## src/rtl/lab2_cla_pipe.sv

```systemverilog
// Two-stage pipelined carry-lookahead adder/subtractor with valid/ready on both sides.
// Optional signed-overflow output is enabled by defining LAB2_CLA_OVF_EN.
module lab2_cla_pipe #(
    parameter int unsigned WIDTH = 16
) (
    input  logic             clk,
    input  logic             rst_n,
    input  logic             in_valid,
    output logic             in_ready,
    input  logic [WIDTH-1:0] a,
    input  logic [WIDTH-1:0] b,
    input  logic             cin,
    input  logic             sub,
    output logic             out_valid,
    input  logic             out_ready,
    output logic [WIDTH-1:0] sum,
    output logic             cout
`ifdef LAB2_CLA_OVF_EN
    ,
    output logic             ovf
`endif
);

    localparam int unsigned GROUPS = WIDTH / 4;

    generate
        if ((WIDTH < 4) || (WIDTH > 64) || ((WIDTH % 4) != 0)) begin : g_bad_width
            $error("lab2_cla_pipe: WIDTH must be a multiple of 4 in 4..64");
        end
    endgenerate

    logic             s1_v_q, s1_v_d;
    logic [WIDTH-1:0] p_q, p_d;
    logic [WIDTH-1:0] g_q, g_d;
    logic             c0_q, c0_d;
    logic             s2_v_q, s2_v_d;
    logic [WIDTH-1:0] sum_q, sum_d;
    logic             cout_q, cout_d;
`ifdef LAB2_CLA_OVF_EN
    logic             ovf_q, ovf_d;
`endif

    logic             adv1, adv2;
    logic [WIDTH-1:0] b_eff;
    logic [GROUPS-1:0] pg, gg;
    logic [GROUPS:0]   gc;
    logic [WIDTH-1:0]  carry;

    // in_ready is a single OR of state and out_ready; it never looks at in_valid.
    assign adv2     = !s2_v_q || out_ready;
    assign adv1     = !s1_v_q || !s2_v_q || out_ready;
    assign in_ready = adv1;

    assign out_valid = s2_v_q;
    assign sum       = sum_q;
    assign cout      = cout_q;
`ifdef LAB2_CLA_OVF_EN
    assign ovf       = ovf_q;
`endif

    // Stage 1: bitwise propagate/generate and carry-in capture.
    always_comb begin
        b_eff  = sub ? ~b : b;
        s1_v_d = s1_v_q;
        p_d    = p_q;
        g_d    = g_q;
        c0_d   = c0_q;
        if (adv1) begin
            s1_v_d = in_valid;
            if (in_valid) begin
                p_d  = a ^ b_eff;
                g_d  = a & b_eff;
                c0_d = sub | cin;
            end
        end
    end

    // Group P/G, second-level sum-of-products group carries, then in-group bit carries.
    always_comb begin
        logic term;
        pg    = '0;
        gg    = '0;
        gc    = '0;
        carry = '0;
        term  = 1'b0;
        for (int j = 0; j < int'(GROUPS); j++) begin
            pg[j] = &p_q[4*j +: 4];
            gg[j] = g_q[4*j+3]
                  | (p_q[4*j+3] & g_q[4*j+2])
                  | (p_q[4*j+3] & p_q[4*j+2] & g_q[4*j+1])
                  | (p_q[4*j+3] & p_q[4*j+2] & p_q[4*j+1] & g_q[4*j]);
        end
        gc[0] = c0_q;
        for (int j = 0; j < int'(GROUPS); j++) begin
            term = c0_q;
            for (int m = 0; m <= j; m++) begin
                term = term & pg[m];
            end
            gc[j+1] = term;
            for (int k = 0; k <= j; k++) begin
                term = gg[k];
                for (int m = k + 1; m <= j; m++) begin
                    term = term & pg[m];
                end
                gc[j+1] = gc[j+1] | term;
            end
        end
        for (int j = 0; j < int'(GROUPS); j++) begin
            carry[4*j]   = gc[j];
            carry[4*j+1] = g_q[4*j] | (p_q[4*j] & gc[j]);
            carry[4*j+2] = g_q[4*j+1] | (p_q[4*j+1] & g_q[4*j])
                         | (p_q[4*j+1] & p_q[4*j] & gc[j]);
            carry[4*j+3] = g_q[4*j+2] | (p_q[4*j+2] & g_q[4*j+1])
                         | (p_q[4*j+2] & p_q[4*j+1] & g_q[4*j])
                         | (p_q[4*j+2] & p_q[4*j+1] & p_q[4*j] & gc[j]);
        end
    end

    // Stage 2: result capture, held while the consumer stalls.
    always_comb begin
        s2_v_d = s2_v_q;
        sum_d  = sum_q;
        cout_d = cout_q;
`ifdef LAB2_CLA_OVF_EN
        ovf_d  = ovf_q;
`endif
        if (adv2) begin
            s2_v_d = s1_v_q;
            if (s1_v_q) begin
                sum_d  = p_q ^ carry;
                cout_d = gc[GROUPS];
`ifdef LAB2_CLA_OVF_EN
                ovf_d  = carry[WIDTH-1] ^ gc[GROUPS];
`endif
            end
        end
    end

    always_ff @(posedge clk or negedge rst_n) begin
        if (!rst_n) begin
            s1_v_q <= 1'b0;
            p_q    <= '0;
            g_q    <= '0;
            c0_q   <= 1'b0;
            s2_v_q <= 1'b0;
            sum_q  <= '0;
            cout_q <= 1'b0;
`ifdef LAB2_CLA_OVF_EN
            ovf_q  <= 1'b0;
`endif
        end else begin
            s1_v_q <= s1_v_d;
            p_q    <= p_d;
            g_q    <= g_d;
            c0_q   <= c0_d;
            s2_v_q <= s2_v_d;
            sum_q  <= sum_d;
            cout_q <= cout_d;
`ifdef LAB2_CLA_OVF_EN
            ovf_q  <= ovf_d;
`endif
        end
    end

endmodule

```

## config.mk

```make
export PLATFORM = ihp-sg13g2
export DESIGN_NAME = lab2_cla_pipe
export DESIGN_NICKNAME = d
export VERILOG_FILES = /design/src/rtl/lab2_cla_pipe.sv
export SDC_FILE = /design/constraint.sdc
export NUM_CORES = 1
export LEC_CHECK = 0
export ABC_AREA = 1
export CAP_MARGIN = 20
export CORE_MARGIN = 20
export CORE_UTILIZATION = 55
export DETAILED_ROUTE_END_ITERATION = 8
export DONT_BUFFER_PORTS = 1
export PLACE_DENSITY = 0.74
export SKIP_CTS_REPAIR_TIMING = 1
export SYNTH_ARGS = -nofsm -noshare
export SYNTH_HDL_FRONTEND = slang
export SYNTH_SLANG_ARGS = --single-unit
```

## constraint.sdc

```tcl
create_clock -name clk -period 2.02 [get_ports clk]
set_clock_uncertainty 0.05 [all_clocks]
set_input_delay 0.404 -clock clk [delete_from_list [all_inputs] [get_ports clk]]
set_output_delay 0.404 -clock clk [all_outputs]
set_load 0.01 [all_outputs]
```

==> impl_metrics.yaml, run 1 <==
outcome:
  status: "completed"
critical_path:
  cp_slowest_cell: "dfrbpq_2"
  critPathLaunch: "c0_q"
  endpoint: "sum[15]"
  reg2reg_to: "sum[15]"
  crit_arrival_ns: 1.95
  worst_path_most_repeated_cell: "nand2_2"
  worstPathRequired_ns: 2.08
  slowest_delay_ns: 0.20
  worstSetupPathType: "register to register"
  cp-end-kind: "register"
  timing.rr.start: "c0_q"
  path_delay_family: "simple AND/OR/NAND/NOR gates"
  cp.depth: 33
  reg2reg_slack_ns: 0.13
  critical_path_buf_inv_count: 0
  cp_max_fo: 3
  rr_worst_depth: 33
  crit_path_start_kind: "register"
yosys:
  ys_types: 15
  yosysTopAreaCellShare: 0.539
  ys_seq_elements: 52
  syn-cell-area_um2: 4730
  synth_top_cell_by_area: "dfrbpq_1"
  netlist_top_cells_count: "dfrbpq_1, nor2_1, nand2_2, xnor2_1, a21oi_1"
  ys_seq_area_frac: 0.539
  yosysWarnings: 1
  ys.flop_type: "dfrbpq_1"
  avgSynthCellArea_um2: 17.3
  postSynthCellCount: 273
  synth_most_common_cell: "dfrbpq_1"
  synthTopCellsByArea: "dfrbpq_1, xnor2_1, nand2_2, a21oi_1, nor2_1"
  syn_nets: 311
timing:
  timing.final.crit_share: 0.937
  hold_violations: 0
  fmaxAchievable_mhz: 528
  period_needed_ns: 1.89
  finalMaxSlewViolations: 0
  grt_setup_unrepaired: "true"
  finalSetupViolCount: 0
  fanout_violations: 0
  fin_setup_tns_ns: 0
  max-slew-margin-rel: 0.878
  worstMarginPinSlew_ns: 0.307
clock_tree:
  cts.sinks: 52
  clk_pin_slew_ns: 0.05
  clk_path_buf_depth: 2
  cts_tree: "done"
  htreeDepth: 3
  clk_latency_ns: 0.23
  cts-root-buf: "buf_4"
  cts_made_buffers: 9
route:
  drc_errors: 0
  via_per_inst: 5.73
  num_vias: 1724
  ant_nets: 0
  detail_route.first_pass.iterations: 4
  wl_mm: 7.22
  drtIter0Drc: 72
  routedWlPerCell_um: 24.0
global_routing:
  grtUsagemetal3: 0.0915
  metal2_usage: 0.152
  metal4_usage: 0
  antenna_found_initial: 0
  grt_pass1_wl_mm: 11.3
  grt_usage: 0.0591
  grt_overflow: 0
  grt_max_degree: 53
  busiest_layer: "Metal2"
  grt_pass1_vias: 1786
floorplan:
  die_height_um: 133
  row_count: 23
  die_w_um: 133
  n_tap_cell: 0
  start_util: 0.590
  io_pins: 57
  coreArea_um2: 8010
  design.die.area_um2: 17600
power:
  ir_drop_v: 0.00293
  leakagePower_nw: 213
  power_mw: 2.61
  power_density_nw_per_um2: 524
flow_run:
  cap_violations: 0
placement:
  placed_area_um2: 4740
  place_congestion: 0.517
  hpwl_mm: 5.39
  port_buffers: 0
cells_and_area:
  syn_to_final_growth_pct: 5.33
  fin_nets: 337
  diodes: 0
  finalInstanceArea_um2: 4980
  final_layout_size_suffix_gt1_frac: 0.183
  finish.utilization: 0.622
worst_hold_path:
  hold_class: "primary input to register"
==> layout by cell type (no fill, tap or decap), drive strengths merged <==
cell type	netlist	layout
nor2	32	32
nand3	18	18
nor3	1	1
dfrbpq	52	52
nand2	35	35
inv	24	28
xnor2	31	31
xor2	16	16
o21ai	21	21
a22oi	1	1
a21oi	30	30
buf	12	36
==> logic make-up (layout without fill, tap and decap cells) <==
kind of cell | Yosys count | after routing | synth area share
buf+inv | 36 | 64 | 0.0537
flops | 52 | 52 | 0.539
xor+xnor | 47 | 47 | 0.144
compound gates | 52 | 52 | 0.100
simple gates | 86 | 86 | 0.163
==> worst min path at each step <==
stage	from	slack [ns]	cells past startpoint	end
2_1_floorplan	s1_v_q	0.22	2	out_valid
3_3_place_gp	s1_v_q	0.23	2	out_valid
3_5_place_dp	g_q[3]	0.24	2	g_q[3]
4_1_cts	out_ready	0.19	1	out_valid
5_1_grt	out_ready	0.18	1	out_valid
6_report	out_ready	0.21	1	out_valid
==> registers in the layout, summed over array words and instances, names as in the netlist <==
signal / cells
c0_q: 1
out_valid: 1
p_q: 16
sum: 16
s1_v_q: 1
cout: 1
g_q: 16
==> area by class of cell <==
cell class                 instances  area, um^2
inverter                          24         151
timing repair buffer              27         200
multi-input combinational        185        1930
fill                             422        3030
clock buffer                       9         131
clock inverter                     4        21.8
sequential                        52        2550
==> metal layers <==
layer	vias to the layer above	wire length [um]
Metal4	2	61
Metal2	736	4140
Metal3	17	3020
Metal5	-	2
Metal1	969	-
==> metrics by stage <==
stage / hold WS [ns] / instances / setup slack [ns]
6_report: 0.205 / 301 / 0.128
5_1_grt: 0.176 / 301 / -0.0765
3_3_place_gp: 0.226 / 276 / 0.0843
4_1_cts: 0.191 / 289 / 0.0199
3_5_place_dp: 0.241 / 276 / 0.0542
2_1_floorplan: 0.223 / 273 / 0.240
==> power by group <==
| part | total [mW] | internal [mW] | switching, mW |
|---|---|---|---|
| logic | 0.407 | 0.196 | 0.211 |
| clock network | 0.384 | 0.170 | 0.214 |
| registers | 1.82 | 1.68 | 0.140 |
==> worst register-to-register path: cells and delay by family, from the launching register on <==
| kind | cells | stage delay (ns) |
|---|---|---|
| flops | 1 | 0.20 |
| simple gates | 33 | 1.59 |
Power figures use the tool's default switching activity.
==> run 2, diff against run 1 <==
CORE_UTILIZATION = 28   (was 55)
PLACE_DENSITY = unset   (was 0.74)
==> run 2 against run 1 <==
Register-to-register slack got worse by 0.04 ns. Via count fell by 0.17%. Maximum frequency fell by 1.9%. Critical endpoint unchanged. Highest routed layer is now Metal4. Die area rose by 64%. Utilization fell by 31 points.
==> impl_metrics.yaml, run 2 (synthesized netlist as in run 1, its figures left out) <==
cells_and_area:
  multi_input_comb_area_um2: 1930
  fin_nets: 334
  regArea_um2: 2550
  layout.cells.non_filler: 298
  diodes: 0
  final_layout_size_suffix_gt1_frac: 0.185
  final_cell_mix: "dfrbpq_1, nor2_1, nand2_2, xnor2_1, a21oi_1"
  final_common_cell: "dfrbpq_1"
  syn_to_final_growth_pct: 4.87
  fillers: 1085
  finish.utilization: 0.307
timing:
  max-slew-margin-rel: 0.891
  period_needed_ns: 1.93
  finalSetupViolCount: 0
  fin_ws_ns: 0.0913
  fmaxAchievable_mhz: 518
  finalMaxSlewViolations: 0
  worstMarginPinSlew_ns: 0.274
  timing.final.crit_share: 0.955
  holdWs_ns: 0.211
  fanout_violations: 0
  grt_setup_unrepaired: "true"
  hold_violations: 0
global_routing:
  grt_max_degree: 53
  grt_pass1_vias: 1775
  grt_overflow: 0
  grt_usage: 0.0387
  grt_pass1_wl_mm: 11.7
  antenna_found_initial: 0
worst_hold_path:
  holdPathStages: 1
  hold_class: "primary input to register"
  min_to: "out_valid"
  holdCritStartpoint: "out_ready"
critical_path:
  worstSetupPathType: "register to register"
  reg2reg_slack_ns: 0.09
  timing.rr.start: "p_q[0]"
  worst_path_most_repeated_cell: "nand2_2"
  crit_arrival_ns: 2.00
  cp-end-kind: "register"
  rr_worst_depth: 33
  worstPathRequired_ns: 2.09
  crit_path_start_kind: "register"
  slowest_delay_ns: 0.20
  reg2reg_to: "sum[15]"
  cp_max_fo: 3
  cp_slowest_cell: "dfrbpq_2"
floorplan:
  row_count: 33
  design.die.area_um2: 28900
  coreArea_um2: 16200
  io_pins: 57
  n_tap_cell: 0
  start_util: 0.292
  die_w_um: 170
  die_height_um: 170
power:
  leakagePower_nw: 719
  ir_drop_v: 0.00443
  power_density_nw_per_um2: 528
  power_mw: 2.62
route:
  wl_mm: 7.94
  drc_errors: 0
  drt-metal2-wl_mm: 4.09
  metal4_length_um: 19
  ant_nets: 0
  drtIter0Drc: 36
  dr_wl_metal3_mm: 3.83
  highest_layer: "Metal4"
  routedWlPerCell_um: 26.6
  num_vias: 1721
  detail_route.first_pass.iterations: 4
  via_per_inst: 5.78
outcome:
  status: "completed"
placement:
  place_congestion: 0.514
  place_ws_ns: 0.00445
  hpwl_mm: 5.96
  port_buffers: 0
  post-place-cells: 275
clock_tree:
  clk_path_buf_depth: 2
  clk_latency_ns: 0.24
  clk_pin_slew_ns: 0.05
  cts.sinks: 52
  cts_tree: "done"
  cts_made_buffers: 9
  cts-root-buf: "buf_4"
  htreeDepth: 3
flow_run:
  cap_violations: 0
-- run 2: critical path, delay by kind of cell, from the launching register on --
family	cells	cell delay (ns)
simple gates	33	1.59
flops	1	0.20
-- run 2: worst max-delay path by stage --
stage                    to  slack [ns]  startpoint
floorplan           sum[15]        0.24        c0_q
global placement    sum[15]        0.04      p_q[0]
detailed placement  sum[15]       0.004        c0_q
CTS                 sum[15]       -0.02      p_q[0]
global route        sum[15]       -0.08      p_q[0]
finish              sum[15]        0.09      p_q[0]
-- run 2: through the flow --
stage | setup TNS [ns] | area [um^2]
4_1_cts | -0.0158 | 4880
3_3_place_gp | 0 | 4730
5_1_grt | -0.217 | 4960
6_report | 0 | 4960
2_1_floorplan | 0 | 4730
3_5_place_dp | 0 | 4730
-- run 2: final cells by class --
| cell class | instances | share of cell area |
|---|---|---|
| inverters | 24 | 0.0304 |
| flip-flops and latches | 52 | 0.514 |
| multi-input cells | 185 | 0.389 |
| clock buffers | 9 | 0.0263 |
| repair buffers | 24 | 0.0359 |
| clock inverters | 4 | 0.00439 |
-- run 2: power breakdown --
| part | internal, mW | switching, mW | total (mW) |
|---|---|---|---|
| clock network | 0.170 | 0.225 | 0.396 |
| logic | 0.194 | 0.207 | 0.401 |
| registers | 1.68 | 0.141 | 1.82 |
-- run 2: routing by layer --
metal	up-vias	GRT usage
Metal4	0	0
Metal1	962	-
Metal3	8	0.0670
Metal2	751	0.0901
Metal5	-	0
==> run 3, diff against run 2 <==
CORE_ASPECT_RATIO = 1.4   (was unset)
GPL_TIMING_DRIVEN = 0   (was unset)
==> run 3 against run 2 <==
Non-clock buffer count increased by 12. Largest cell class unchanged. Final area is 3.7% higher. Total power increased by 9.1%. Routed wire length is 23% higher. First-iteration DRC count increased by 97%. Count of clock-buffer cells in the layout unchanged. Worst hold slack improved by 0.036 ns.
==> impl_metrics.yaml, run 3 (synthesized netlist as in run 1, its figures left out) <==
outcome:
  status: "completed"
clock_tree:
  cts.sinks: 52
  cts_made_buffers: 9
  cts-root-buf: "buf_8"
  clk_pin_slew_ns: 0.03
  htreeDepth: 3
  cts_tree: "done"
  clk_latency_ns: 0.18
  clk_path_buf_depth: 2
timing:
  finalMaxSlewViolations: 0
  worstMarginPinSlew_ns: 0.297
  fin_setup_tns_ns: 0
  fanout_violations: 0
  timing.final.crit_share: 0.962
  period_needed_ns: 1.94
  fin_ws_ns: 0.0759
  finalSetupViolCount: 0
  fmaxAchievable_mhz: 514
  hold_violations: 0
  grt_setup_unrepaired: "true"
  max-slew-margin-rel: 0.882
  holdWs_ns: 0.246
critical_path:
  rr_worst_depth: 33
  crit_path_start_kind: "register"
  worstPathRequired_ns: 2.03
  cp-end-kind: "register"
  slowest_delay_ns: 0.19
  cp_max_fo: 2
  worstSetupPathType: "register to register"
  worst_path_most_repeated_cell: "nand2_2"
  timing.rr.start: "c0_q"
  critPathLaunch: "c0_q"
  crit_arrival_ns: 1.95
  cp_slowest_cell: "dfrbpq_2"
floorplan:
  coreArea_um2: 16100
  design.die.area_um2: 29000
  die_w_um: 150
  n_tap_cell: 0
  start_util: 0.293
  io_pins: 57
  row_count: 39
  die_height_um: 194
cells_and_area:
  diodes: 0
  fillers: 1075
  regArea_um2: 2550
  multi_input_comb_area_um2: 1930
  final_common_cell: "dfrbpq_1"
  layout.cells.non_filler: 310
  syn_to_final_growth_pct: 8.71
  final_cell_mix: "dfrbpq_1, buf_1, nor2_1"
  fin_nets: 346
  final_layout_size_suffix_gt1_frac: 0.174
worst_hold_path:
  hold_class: "register to register"
  holdPathStages: 2
  holdCritStartpoint: "g_q[9]"
route:
  dr_wl_metal3_mm: 4.04
  routedWlPerCell_um: 31.5
  drt-metal2-wl_mm: 5.62
  detail_route.first_pass.iterations: 4
  drc_errors: 0
  wl_mm: 9.77
  via_per_inst: 5.86
  ant_nets: 0
  drtIter0Drc: 71
  metal4_length_um: 104
  num_vias: 1818
power:
  power_frac_clock: 0.209
  leakagePower_nw: 710
  switching_share: 0.222
  power_frac_seq: 0.640
  power_density_nw_per_um2: 555
  ir_drop_v: 0.00385
  power_mw: 2.85
  power_frac_comb: 0.151
  p_sw_mw: 0.633
  power.internal_mw: 2.22
global_routing:
  grt_usage: 0.0473
  grt_pass1_wl_mm: 14.0
  grt_pass1_vias: 1902
  grt_overflow: 0
  antenna_found_initial: 0
  grt_max_degree: 53
placement:
  place_ws_ns: 0.0203
  port_buffers: 0
  place_congestion: 0.500
  post-place-cells: 284
  hpwl_mm: 7.65
flow_run:
  cap_violations: 0
[run 3: layout make-up]
type / instances / area share
buffer: 12 / 0.0201
sequential: 52 / 0.496
multi-input combinational: 185 / 0.375
clock inverter: 4 / 0.00424
inverter: 24 / 0.0293
timing repair buffer: 24 / 0.0339
clock buffer: 9 / 0.0413
[run 3: final timing paths]
kind                            to  slack [ns]
setup / recovery           sum[15]        0.08
hold reg to reg             g_q[9]        0.25
min in group asynchronous  g_q[15]        0.27
setup reg to reg           sum[15]        0.08
max in group asynchronous   g_q[6]        1.59
hold / removal              g_q[9]        0.25
[run 3: metrics by stage]
stage / utilization / cell area, um^2
detailed placement: 0.298 / 4810
CTS: 0.313 / 5040
global placement: 0.293 / 4730
finish: 0.319 / 5140
floorplan: - / 4730
global route: 0.319 / 5140
[run 3: worst max-delay path, delay by kind of cell, from the launching register on]
kind | cells | cell delay (ns)
and+or+nand+nor | 33 | 1.61
DFF | 1 | 0.19
[run 3: power by group through the flow]
stage	clock [mW]	sequential, mW	combinational, mW
floorplan	0	1.80	0.330
global placement	0	1.85	0.380
detailed placement	0	1.85	0.403
CTS	0.608	1.84	0.405
global route	0.649	1.86	0.487
finish	0.597	1.83	0.431
[run 3: metal layers]
metal,track usage,up-vias,share of wire
Metal5,0,-,0
Metal4,0,0,0.011
Metal3,0.0703,26,0.41
Metal2,0.125,806,0.58
Metal1,-,986,-
